**src/rtl/i8253_readback.sv**
```systemverilog
// Read side of one i8253 counter channel: latch command, LSB/MSB byte
// sequencing and the registered CPU read byte.
module i8253_readback #(
    parameter logic [1:0] COUNTER_ID = 2'd0
) (
    input  logic        clk21m,
    input  logic        reset_n,
    input  logic        cs,
    input  logic        rd,
    input  logic [1:0]  a,
    input  logic        wr_cw,
    input  logic [7:0]  wr_d,
    input  logic [15:0] counter,
    output logic [7:0]  q,
    output logic        q_update
);

    logic [1:0]  rw_q, rw_d;
    logic        msb_next_q, msb_next_d;
    logic        latched_q, latched_d;
    logic [15:0] latch_q, latch_d;
    logic [7:0]  q_q, q_d;
    logic        q_update_q, q_update_d;
    logic        rd_dly_q;

    logic        rd_hit, rd_rise, cw_hit;
    logic [15:0] src;
    logic        cw_unused;

    assign rd_hit    = cs & rd & (a == COUNTER_ID);
    assign rd_rise   = rd_hit & ~rd_dly_q;
    assign src       = latched_q ? latch_q : counter;
    assign cw_hit    = wr_cw & (wr_d[7:6] == COUNTER_ID) & (wr_d[7:6] != 2'b11);
    assign cw_unused = ^wr_d[3:0];

    always_comb begin
        rw_d       = rw_q;
        msb_next_d = msb_next_q;
        latched_d  = latched_q;
        latch_d    = latch_q;
        q_d        = q_q;
        q_update_d = rd_rise;

        // Read is resolved first from the pre-cycle state.
        if (rd_rise) begin
            case (rw_q)
                2'b01: begin
                    q_d       = src[7:0];
                    latched_d = 1'b0;
                end
                2'b10: begin
                    q_d       = src[15:8];
                    latched_d = 1'b0;
                end
                2'b11: begin
                    if (!msb_next_q) begin
                        q_d        = src[7:0];
                        msb_next_d = 1'b1;
                    end else begin
                        q_d        = src[15:8];
                        msb_next_d = 1'b0;
                        latched_d  = 1'b0;
                    end
                end
                default: ;
            endcase
        end

        // A same-cycle control word overrides the read's effects; a latch
        // command may re-arm a latch that this very read just released.
        if (cw_hit) begin
            if (wr_d[5:4] != 2'b00) begin
                rw_d       = wr_d[5:4];
                msb_next_d = 1'b0;
                latched_d  = 1'b0;
            end else if (!latched_d) begin
                latch_d   = counter;
                latched_d = 1'b1;
            end
        end
    end

    always_ff @(posedge clk21m) begin
        if (!reset_n) begin
            rw_q       <= 2'b11;
            msb_next_q <= 1'b0;
            latched_q  <= 1'b0;
            latch_q    <= 16'h0000;
            q_q        <= 8'hFF;
            q_update_q <= 1'b0;
            rd_dly_q   <= 1'b0;
        end else begin
            rw_q       <= rw_d;
            msb_next_q <= msb_next_d;
            latched_q  <= latched_d;
            latch_q    <= latch_d;
            q_q        <= q_d;
            q_update_q <= q_update_d;
            rd_dly_q   <= rd_hit;
        end
    end

    assign q        = q_q;
    assign q_update = q_update_q;

endmodule

```
**config.mk**
```make
export PLATFORM = asap7
export DESIGN_NAME = i8253_readback
export DESIGN_NICKNAME = d
export VERILOG_FILES = /design/src/rtl/i8253_readback.sv
export SDC_FILE = /design/constraint.sdc
export NUM_CORES = 1
export LEC_CHECK = 0
export BUFFER_PORTS_ARGS = -buffer_cell BUFx2_ASAP7_75t_R
export CAP_MARGIN = 5
export CORE_MARGIN = 2
export CORE_UTILIZATION = 54
export CORNER = BC
export CTS_CLUSTER_SIZE = 30
export DETAILED_ROUTE_END_ITERATION = 8
export PLACE_DENSITY = 0.82
export SYNTH_ARGS = -nofsm -noshare
export SYNTH_HDL_FRONTEND = slang
export SYNTH_SLANG_ARGS = --single-unit
```
**constraint.sdc**
```tcl
# times in ps, capacitances in fF
create_clock -name clk21m -period 216 [get_ports clk21m]
set_input_delay 32.4 -clock clk21m [delete_from_list [all_inputs] [get_ports clk21m]]
set_output_delay 32.4 -clock clk21m [all_outputs]
set_load 10 [all_outputs]
```
==> flow_metrics.tcl, run 1 <==
set metrics [dict create \
    ir_drop_mv 5.285 \
    cts_buffer_depth 2 \
    holdBufCountCts 0 \
    synthTopCellsByArea "DFFHQNx1 39%, AND3x1 17%, OA211x2 8.3%" \
    grt_pass1_vias 1665 \
    h-tree-depth 2 \
    cts.sinks 30 \
    drt-total-wl_um 480 \
    timing.rr.end "latch_q[12]" \
    dp_hpwl_um 357.6 \
    ys_ff_latch 30 \
    crit_required_ps 245 \
    min_from "wr_d[4]" \
    post-route-period-util 0.9408 \
    cts_buffers 5 \
    cts_resized 0 \
    wl_per_cell_um 1.778 \
    final_cell_mix "45 x AND3x1, 41 x BUFx2, 32 x INVx1" \
    crit_arrival_ps 232 \
    drive_gt1_frac 0.3080 \
    cts_tree "done" \
    worst-setup-path-type "flop to flop" \
    final_common_cell "AND3x1" \
    drv_cap 0 \
    power_density_nw_per_um2 16740 \
    synth.distinct_cells 20 \
    fin_area_um2 26.62 \
    syn_area_um2 22.58 \
    p_total_mw 0.4456 \
    netlist_instances 187 \
    firstDrtPassIters 4 \
    p_leak_nw 17.57 \
    setup-tns-final_ps 0 \
    fin_worst_skew_ps 3.161 \
    grt_usage 0.05316 \
    m4_length_um 45 \
    setup_violations 0 \
    ant_nets 0 \
    endpoint_kind "flop" \
    clk_latency_ps 37 \
    dieArea_um2 109.6 \
    r2r-start "rw_q[0]" \
    slew_headroom 0.7326 \
    gp_congestion 0.4814 \
    start_util 0.5707 \
    die_height_um 10.47 \
    io_buffers 35 \
    synth_top_area_frac 0.3873 \
    tightestPinTransition_ps 85.56 \
    drc_errors 0 \
    crit_fanout 28 \
    avgSynthCellArea_um2 0.1208 \
    yosysWarnings 1 \
    min_period_ps 203.2 \
    clkTransAtPathRegs_ps 21 \
    grt_overflow 0 \
    grt_pass1_wl_um 762 \
    ys_seq_area_frac 0.3873 \
    yosysTopAreaCell "DFFHQNx1" \
    outcome "finished clean" \
    viasPerCell 6.519 \
    maxSlewViolCount 0 \
    hp-class "primary input to flop" \
    finalHoldViolCount 0 \
    grt_max_degree 31 \
    layout.nets 254 \
    syn_nets 218 \
    timing.fmax_mhz 4921 \
    wl_m3_um 225 \
    critical_path.startpoint_type "flop" \
    cts_setup_buffers 0 \
    reg2reg_depth 6 \
    num_vias 1760 \
    place_area_um2 25.84 \
    drt-m2-wl_um 174 \
    root_buffer "BUFx2" \
    rsz0062_at_grt "no" \
    core_um2 39.57 \
    hold_depth 3 \
    row_count 23 \
    antennaDiodeCount 0 \
    ioPinCount 40 \
    rrSetupSlack_ps 13 \
    die_w_um 10.47 \
    drtIter0Drc 50 \
    area_growth_pct 17.88 \
    min_to "rw_q[0]" \
]
==> power breakdown <==
part	switching, mW	total, mW	leakage [nW]	internal [mW]
Sequential	0.00377	0.219	4.55	0.216
Combinational	0.0405	0.0752	12.4	0.0346
Clock	0.0721	0.151	0.576	0.0790
==> per-stage QoR <==
stage | std cells | util | hold slack [ps] | setup WS [ps]
floorplan | 187 | - | 35.34 | 20.35
global placement | 262 | 0.6529 | 39.01 | 19.96
detailed placement | 262 | 0.6529 | 39.68 | 20.03
CTS | 270 | 0.6728 | 11.86 | 20.31
global route | 270 | 0.6728 | 11.54 | 10.01
finish | 270 | 0.6728 | 12.77 | 12.78
==> cell type report <==
cell class | count | area [um2]
Fill cell | 206 | 12.95
Multi-Input combinational cell | 113 | 11.21
Sequential cell | 30 | 8.748
Timing Repair Buffer | 41 | 3.135
Inverter | 32 | 1.400
Tap cell | 46 | 1.341
Clock buffer | 8 | 0.7873
==> kinds of logic after synthesis <==
kind of cell | after synthesis | synth area share
simple gates | 80 | 0.3241
compound gates | 32 | 0.1653
buf+inv | 44 | 0.1162
xor+xnor | 1 | 0.007101
flops | 30 | 0.3873
==> flip-flops by register name, summed over array words and instances, names as in the netlist <==
signal	count
rw_q	2
q_update	1
msb_next_q	1
latch_q	16
rd_dly_q	1
q	8
latched_q	1
==> cell usage after synthesis <==
library cell  instances
NAND2x1              18
OA211x2              16
OR5x1                 2
BUFx6f                2
OR4x1                 8
AO221x1               1
AOI221x1              1
AND3x1               45
AO21x1                4
BUFx12f               1
AND2x2                3
BUFx3                 1
OAI21x1               1
AOI21x1               9
NOR2x1                2
NOR3x1                2
DFFHQNx1             30
XNOR2x2               1
BUFx2                 8
INVx1                32
==> worst max-delay path by stage <==
stage | from | endpoint | slack [ps] | cells past startpoint
after detailed placement | rw_q[0] | latch_q[7] | 20 | 6
after CTS | rw_q[0] | latch_q[7] | 20 | 6
after floorplan | rw_q[1] | latch_q[15] | 20 | 7
final | rw_q[0] | latch_q[12] | 13 | 6
after global placement | rw_q[0] | latch_q[14] | 20 | 6
after global routing | rw_q[0] | latch_q[12] | 10 | 6
==> critical path, cell delays in order (launching register included) <==
cell	delay, ps
DFFHQNx1	45
AND2x2	20
OR5x1	36
AO221x1	28
BUFx6f	20
NAND2x1	13
OA211x2	21
==> metal layers <==
| metal | share of wire | up-vias | track usage |
|---|---|---|---|
| M5 | 0.071 | 0 | 0.02700 |
| M6 | 0 | 0 | 0 |
| M4 | 0.094 | 29 | 0.02880 |
| M2 | 0.36 | 934 | 0.1070 |
| M3 | 0.47 | 88 | 0.09874 |
| M1 | - | 709 | - |
| M7 | 0 | - | 0 |
Power figures use the tool's default switching activity.
==> run 2: changes to the inputs <==
Settings changed: CELL_PAD_IN_SITES_DETAIL_PLACEMENT set to 0, CELL_PAD_IN_SITES_GLOBAL_PLACEMENT set to 1, CORE_UTILIZATION 54 to 38, PLACE_DENSITY 0.82 to 0.77.
==> run 2 against run 1 <==
Against the previous run: wire length down 6.0%; register-to-register slack gained 10 ps; global-route usage decreased by 1.1 points; critical endpoint is now latch_q[13]; largest cell class unchanged.
==> flow_metrics.tcl, run 2 (synthesis gave the netlist of run 1 again) <==
set metrics [dict create \
    dp_hpwl_um 330.1 \
    setup_ws_ps 22.84 \
    antennaDiodeCount 0 \
    crit_fanout 16 \
    final_core_util 0.4794 \
    fin_worst_skew_ps 2.556 \
    final_common_cell "AND3x1" \
    layout.nets 255 \
    grt_max_degree 30 \
    grt_usage 0.04196 \
    critical_path.startpoint_type "flop" \
    num_vias 1679 \
    finalHoldViolCount 0 \
    root_buffer "BUFx2" \
    clkTransAtPathRegs_ps 18 \
    ant_nets 0 \
    rrSetupSlack_ps 23 \
    m4_length_um 37 \
    slowest_delay_ps 43 \
    io_buffers 35 \
    drt-m2-wl_um 192 \
    drive_gt1_frac 0.3080 \
    dieArea_um2 137.1 \
    dpl_worst_slack_ps 23.07 \
    top_register "latch_q" \
    grt_overflow 0 \
    start_util 0.4069 \
    largest_reg_flops 16 \
    drt-total-wl_um 451 \
    worst-setup-path-type "flop to flop" \
    min_to "rw_q[0]" \
    rsz0062_at_grt "no" \
    slew_headroom 0.7275 \
    place_area_um2 26.10 \
    r2r-start "rw_q[0]" \
    cts_buffers 5 \
    ioPinCount 40 \
    timing.fmax_mhz 5177 \
    endpoint_kind "flop" \
    cp_cell_sequence "AND2x2 -> OR5x1 -> AO221x1 -> BUFx3 -> NAND2x1 -> OA211x2" \
    cts_tree "done" \
    hold_depth 3 \
    drv_cap 0 \
    h-tree-depth 2 \
    timing.rr.end "latch_q[13]" \
    hp-class "primary input to flop" \
    holdWs_ps 13.40 \
    core_um2 55.51 \
    wl_per_cell_um 1.622 \
    maxSlewViolCount 0 \
    wl_m3_um 185 \
    outcome "finished clean" \
    setup_violations 0 \
    cts.sinks 30 \
    gp_congestion 0.5366 \
    crit_arrival_ps 222 \
    reg2reg_depth 6 \
    setup-tns-final_ps 0 \
    cts_resized 0 \
    die_height_um 11.71 \
    area_growth_pct 17.82 \
    viasPerCell 6.040 \
    power_density_nw_per_um2 15200 \
    grt_pass1_wl_um 735 \
    clk_latency_ps 36 \
    firstDrtPassIters 4 \
    fin_area_um2 26.61 \
    row_count 27 \
    grt_pass1_vias 1611 \
    drc_errors 0 \
    min_period_ps 193.2 \
    drtIter0Drc 44 \
    tightestPinTransition_ps 87.21 \
    post-route-period-util 0.8943 \
    cts_buffer_depth 2 \
    cts_setup_buffers 0 \
    ir_drop_mv 2.733 \
    p_leak_nw 17.22 \
    crit_required_ps 245 \
    die_w_um 11.71 \
    cpMaxStageDelayCell "DFFHQNx1" \
    holdBufCountCts 0 \
    min_from "wr_d[4]" \
    final_cell_mix "45 x AND3x1, 42 x BUFx2, 32 x INVx1" \
]
run 2: layer usage:
| metal | vias up | share of wire | global-route usage |
|---|---|---|---|
| M7 | - | 0 | 0 |
| M6 | 0 | 0 | 0 |
| M5 | 0 | 0.078 | 0.02638 |
| M4 | 27 | 0.082 | 0.01722 |
| M3 | 98 | 0.41 | 0.06808 |
| M2 | 844 | 0.43 | 0.09601 |
| M1 | 710 | - | - |
run 2: critical path: cells and delay by family, from the launching register on:
kind / cells / cell delay, ps
DFF: 1 / 43
AOI/OAI and AO/OA: 2 / 46
buffers and inverters: 1 / 24
and+or+nand+nor: 3 / 66
run 2: final cells by class:
type | instances | area, um2
fillers | 318 | 28.90
repair buffers | 42 | 3.164
flip-flops and latches | 30 | 8.748
well taps | 54 | 1.575
clock buffers | 7 | 0.5103
multi-input cells | 113 | 11.21
inverters | 32 | 1.400
run 2: how the worst max path moves through the flow:
| stage | startpoint | endpoint | slack (ps) | depth (start not counted) |
|---|---|---|---|---|
| final | rw_q[0] | latch_q[13] | 23 | 6 |
| after global routing | rw_q[0] | latch_q[10] | 20 | 6 |
| after CTS | rw_q[0] | latch_q[13] | 26 | 6 |
| after detailed placement | rw_q[0] | latch_q[7] | 23 | 6 |
| after global placement | rw_q[0] | latch_q[8] | 22 | 6 |
| after floorplan | rw_q[1] | latch_q[15] | 20 | 7 |
run 2: metrics by stage:
stage,total power [mW],std cells
after floorplan,0.2833,187
after global placement,0.3024,271
after detailed placement,0.3025,271
after CTS,0.4066,278
after global routing,0.4159,278
final,0.4045,278
run 2: power by group:
group	internal [mW]	switching (mW)
clock	0.0429	0.0677
sequential	0.216	0.00360
combinational	0.0350	0.0397
==> run 3: changes to the inputs <==
Settings changed: ABC_AREA set to 1, PLACE_DENSITY 0.77 to 0.75.
==> run 3 against run 2 <==
Against the previous run: sequential cell count unchanged; fmax up 12%; largest power group unchanged; critical endpoint is now latch_q[10]; clock-buffer cell count up 1; setup slack better by 21 ps.
==> flow_metrics.tcl, run 3 <==
set metrics [dict create \
    power_density_nw_per_um2 14230 \
    area_growth_pct 14.84 \
    syn_nets 271 \
    drc_errors 0 \
    finalHoldViolCount 0 \
    cp.buffers_inverters 2 \
    crit_required_ps 243 \
    cts_setup_buffers 0 \
    crit_top_cell "AOI21x1" \
    root_buffer "BUFx2" \
    slew_headroom 0.6633 \
    dp_hpwl_um 404.6 \
    die_w_um 12.73 \
    antennaDiodeCount 0 \
    synth_ff_type "DFFHQNx1" \
    viasPerCell 5.650 \
    layout.nets 308 \
    grt_usage 0.04054 \
    wl_per_cell_um 1.547 \
    async_reset_ff_frac 0 \
    clk_latency_ps 38 \
    cts_buffers 5 \
    post-route-period-util 0.7982 \
    drv_cap 0 \
    rsz0062_at_grt "no" \
    m4_length_um 38 \
    outcome "finished clean" \
    grt_pass1_wl_um 853 \
    ir_drop_mv 3.931 \
    num_vias 1921 \
    grt_pass1_vias 1800 \
    cts_resized 0 \
    cts_buffer_depth 2 \
    cts_tree "done" \
    cts.sinks 30 \
    ys_ff_latch 30 \
    ioPinCount 40 \
    final_common_cell "BUFx2" \
    fin_cells 340 \
    synth.distinct_cells 22 \
    yosysWarnings 1 \
    grt_max_degree 35 \
    die_height_um 12.73 \
    critical_path.startpoint_type "flop" \
    drt-m2-wl_um 226 \
    synth_top_area_frac 0.3018 \
    tightestPinTransition_ps 107.8 \
    cpMaxStageDelayCell "DFFHQNx1" \
    drive_gt1_frac 0.2230 \
    place_inst 332 \
    synthTopCellsByCount "36 x INVx1, 34 x NAND2x1, 30 x DFFHQNx1, 29 x AO21x1, 27 x AOI21x1" \
    setup_violations 0 \
    yosysTopAreaCell "DFFHQNx1" \
    grt_overflow 0 \
    io_buffers 35 \
    synthTopCellsByArea "DFFHQNx1 30%, AOI21x1 11%, NAND2x1 10%" \
    clkTransAtPathRegs_ps 21 \
    cp_cell_sequence "NAND2x2 -> INVx3 -> AOI21x1 -> AOI21x1 -> BUFx3 -> OAI21x1 -> AOI21x1" \
    worst-setup-path-type "flop to flop" \
    core_um2 72.32 \
    path_delay_family "flip-flops" \
    ys_seq_area_frac 0.3018 \
    endpoint_kind "flop" \
    drtIter0Drc 28 \
    maxSlewViolCount 0 \
    ff_latch_area_um2 8.748 \
    firstDrtPassIters 2 \
    avgSynthCellArea_um2 0.1208 \
    syn_area_um2 28.99 \
    start_util 0.4008 \
    nFillCells 412 \
    fin_worst_skew_ps 3.097 \
    row_count 31 \
    final_cell_mix "41 x BUFx2, 36 x INVx1, 34 x NAND2x1" \
    hp-class "primary input to flop" \
    multiInputGateArea_um2 16.80 \
    largest_reg_flops 16 \
    gp_congestion 0.5345 \
    slowest_delay_ps 54 \
    crit_fanout 16 \
    top_register "latch_q" \
    crit_arrival_ps 199 \
    drt-total-wl_um 526 \
    ant_nets 0 \
    yosysMostFrequentCell "INVx1" \
    p_leak_nw 19.58 \
    wl_m3_um 234 \
    setup-tns-final_ps 0 \
    dieArea_um2 162.1 \
    holdBufCountCts 0 \
    netlist_instances 240 \
    min_period_ps 172.4 \
    timing.fmax_mhz 5800 \
    h-tree-depth 2 \
]
run 3: final cells by class:
class | count | share of cell area
multi-input combinational | 157 | 0.5046
sequential | 30 | 0.2628
timing repair buffer | 43 | 0.09943
inverter | 40 | 0.05519
tap | 62 | 0.05431
clock buffer | 8 | 0.02365
run 3: stage by stage:
stage | total power, mW | util | hold WS [ps] | worst slack (ps) | cell area, um2
floorplan | 0.3070 | - | 32.41 | 46.90 | 28.99
global placement | 0.3296 | 0.4494 | 44.33 | 41.09 | 32.50
detailed placement | 0.3298 | 0.4494 | 44.43 | 41.03 | 32.50
CTS | 0.4773 | 0.4603 | 5.667 | 44.23 | 33.29
global route | 0.4871 | 0.4603 | 5.448 | 34.27 | 33.29
finish | 0.4736 | 0.4603 | 6.608 | 43.59 | 33.29
run 3: cell families (layout without fill, tap and decap cells):
| logic type | count (synthesis) | in the layout | share of synthesized area |
|---|---|---|---|
| flops | 30 | 30 | 0.3018 |
| simple gates | 81 | 81 | 0.3033 |
| compound gates | 76 | 76 | 0.2762 |
| buf+inv | 53 | 91 | 0.1187 |
run 3: power breakdown:
part	switching [mW]	leakage [nW]	internal [mW]
clock network	0.0742	0.576	0.0791
logic	0.0641	14.4	0.0379
registers	0.00367	4.57	0.215
total	0.142	19.6	0.332
run 3: per-layer routing:
layer / share of wire / GRT usage
M6: 0 / 0
M5: 0.051 / 0.01815
M2: 0.43 / 0.08704
M4: 0.072 / 0.01917
M3: 0.44 / 0.07453
M7: 0 / 0
run 3: path summary, 6_finish.rpt:
check                             start     endpoint  slack, ps  depth (start not counted)
worst max-delay path            rw_q[1]  latch_q[10]         44                          7
worst min-delay path            reset_n     rd_dly_q          7                          2
worst max register to register  rw_q[1]  latch_q[10]         44                          7
worst min register to register     q[0]         q[0]         45                          2
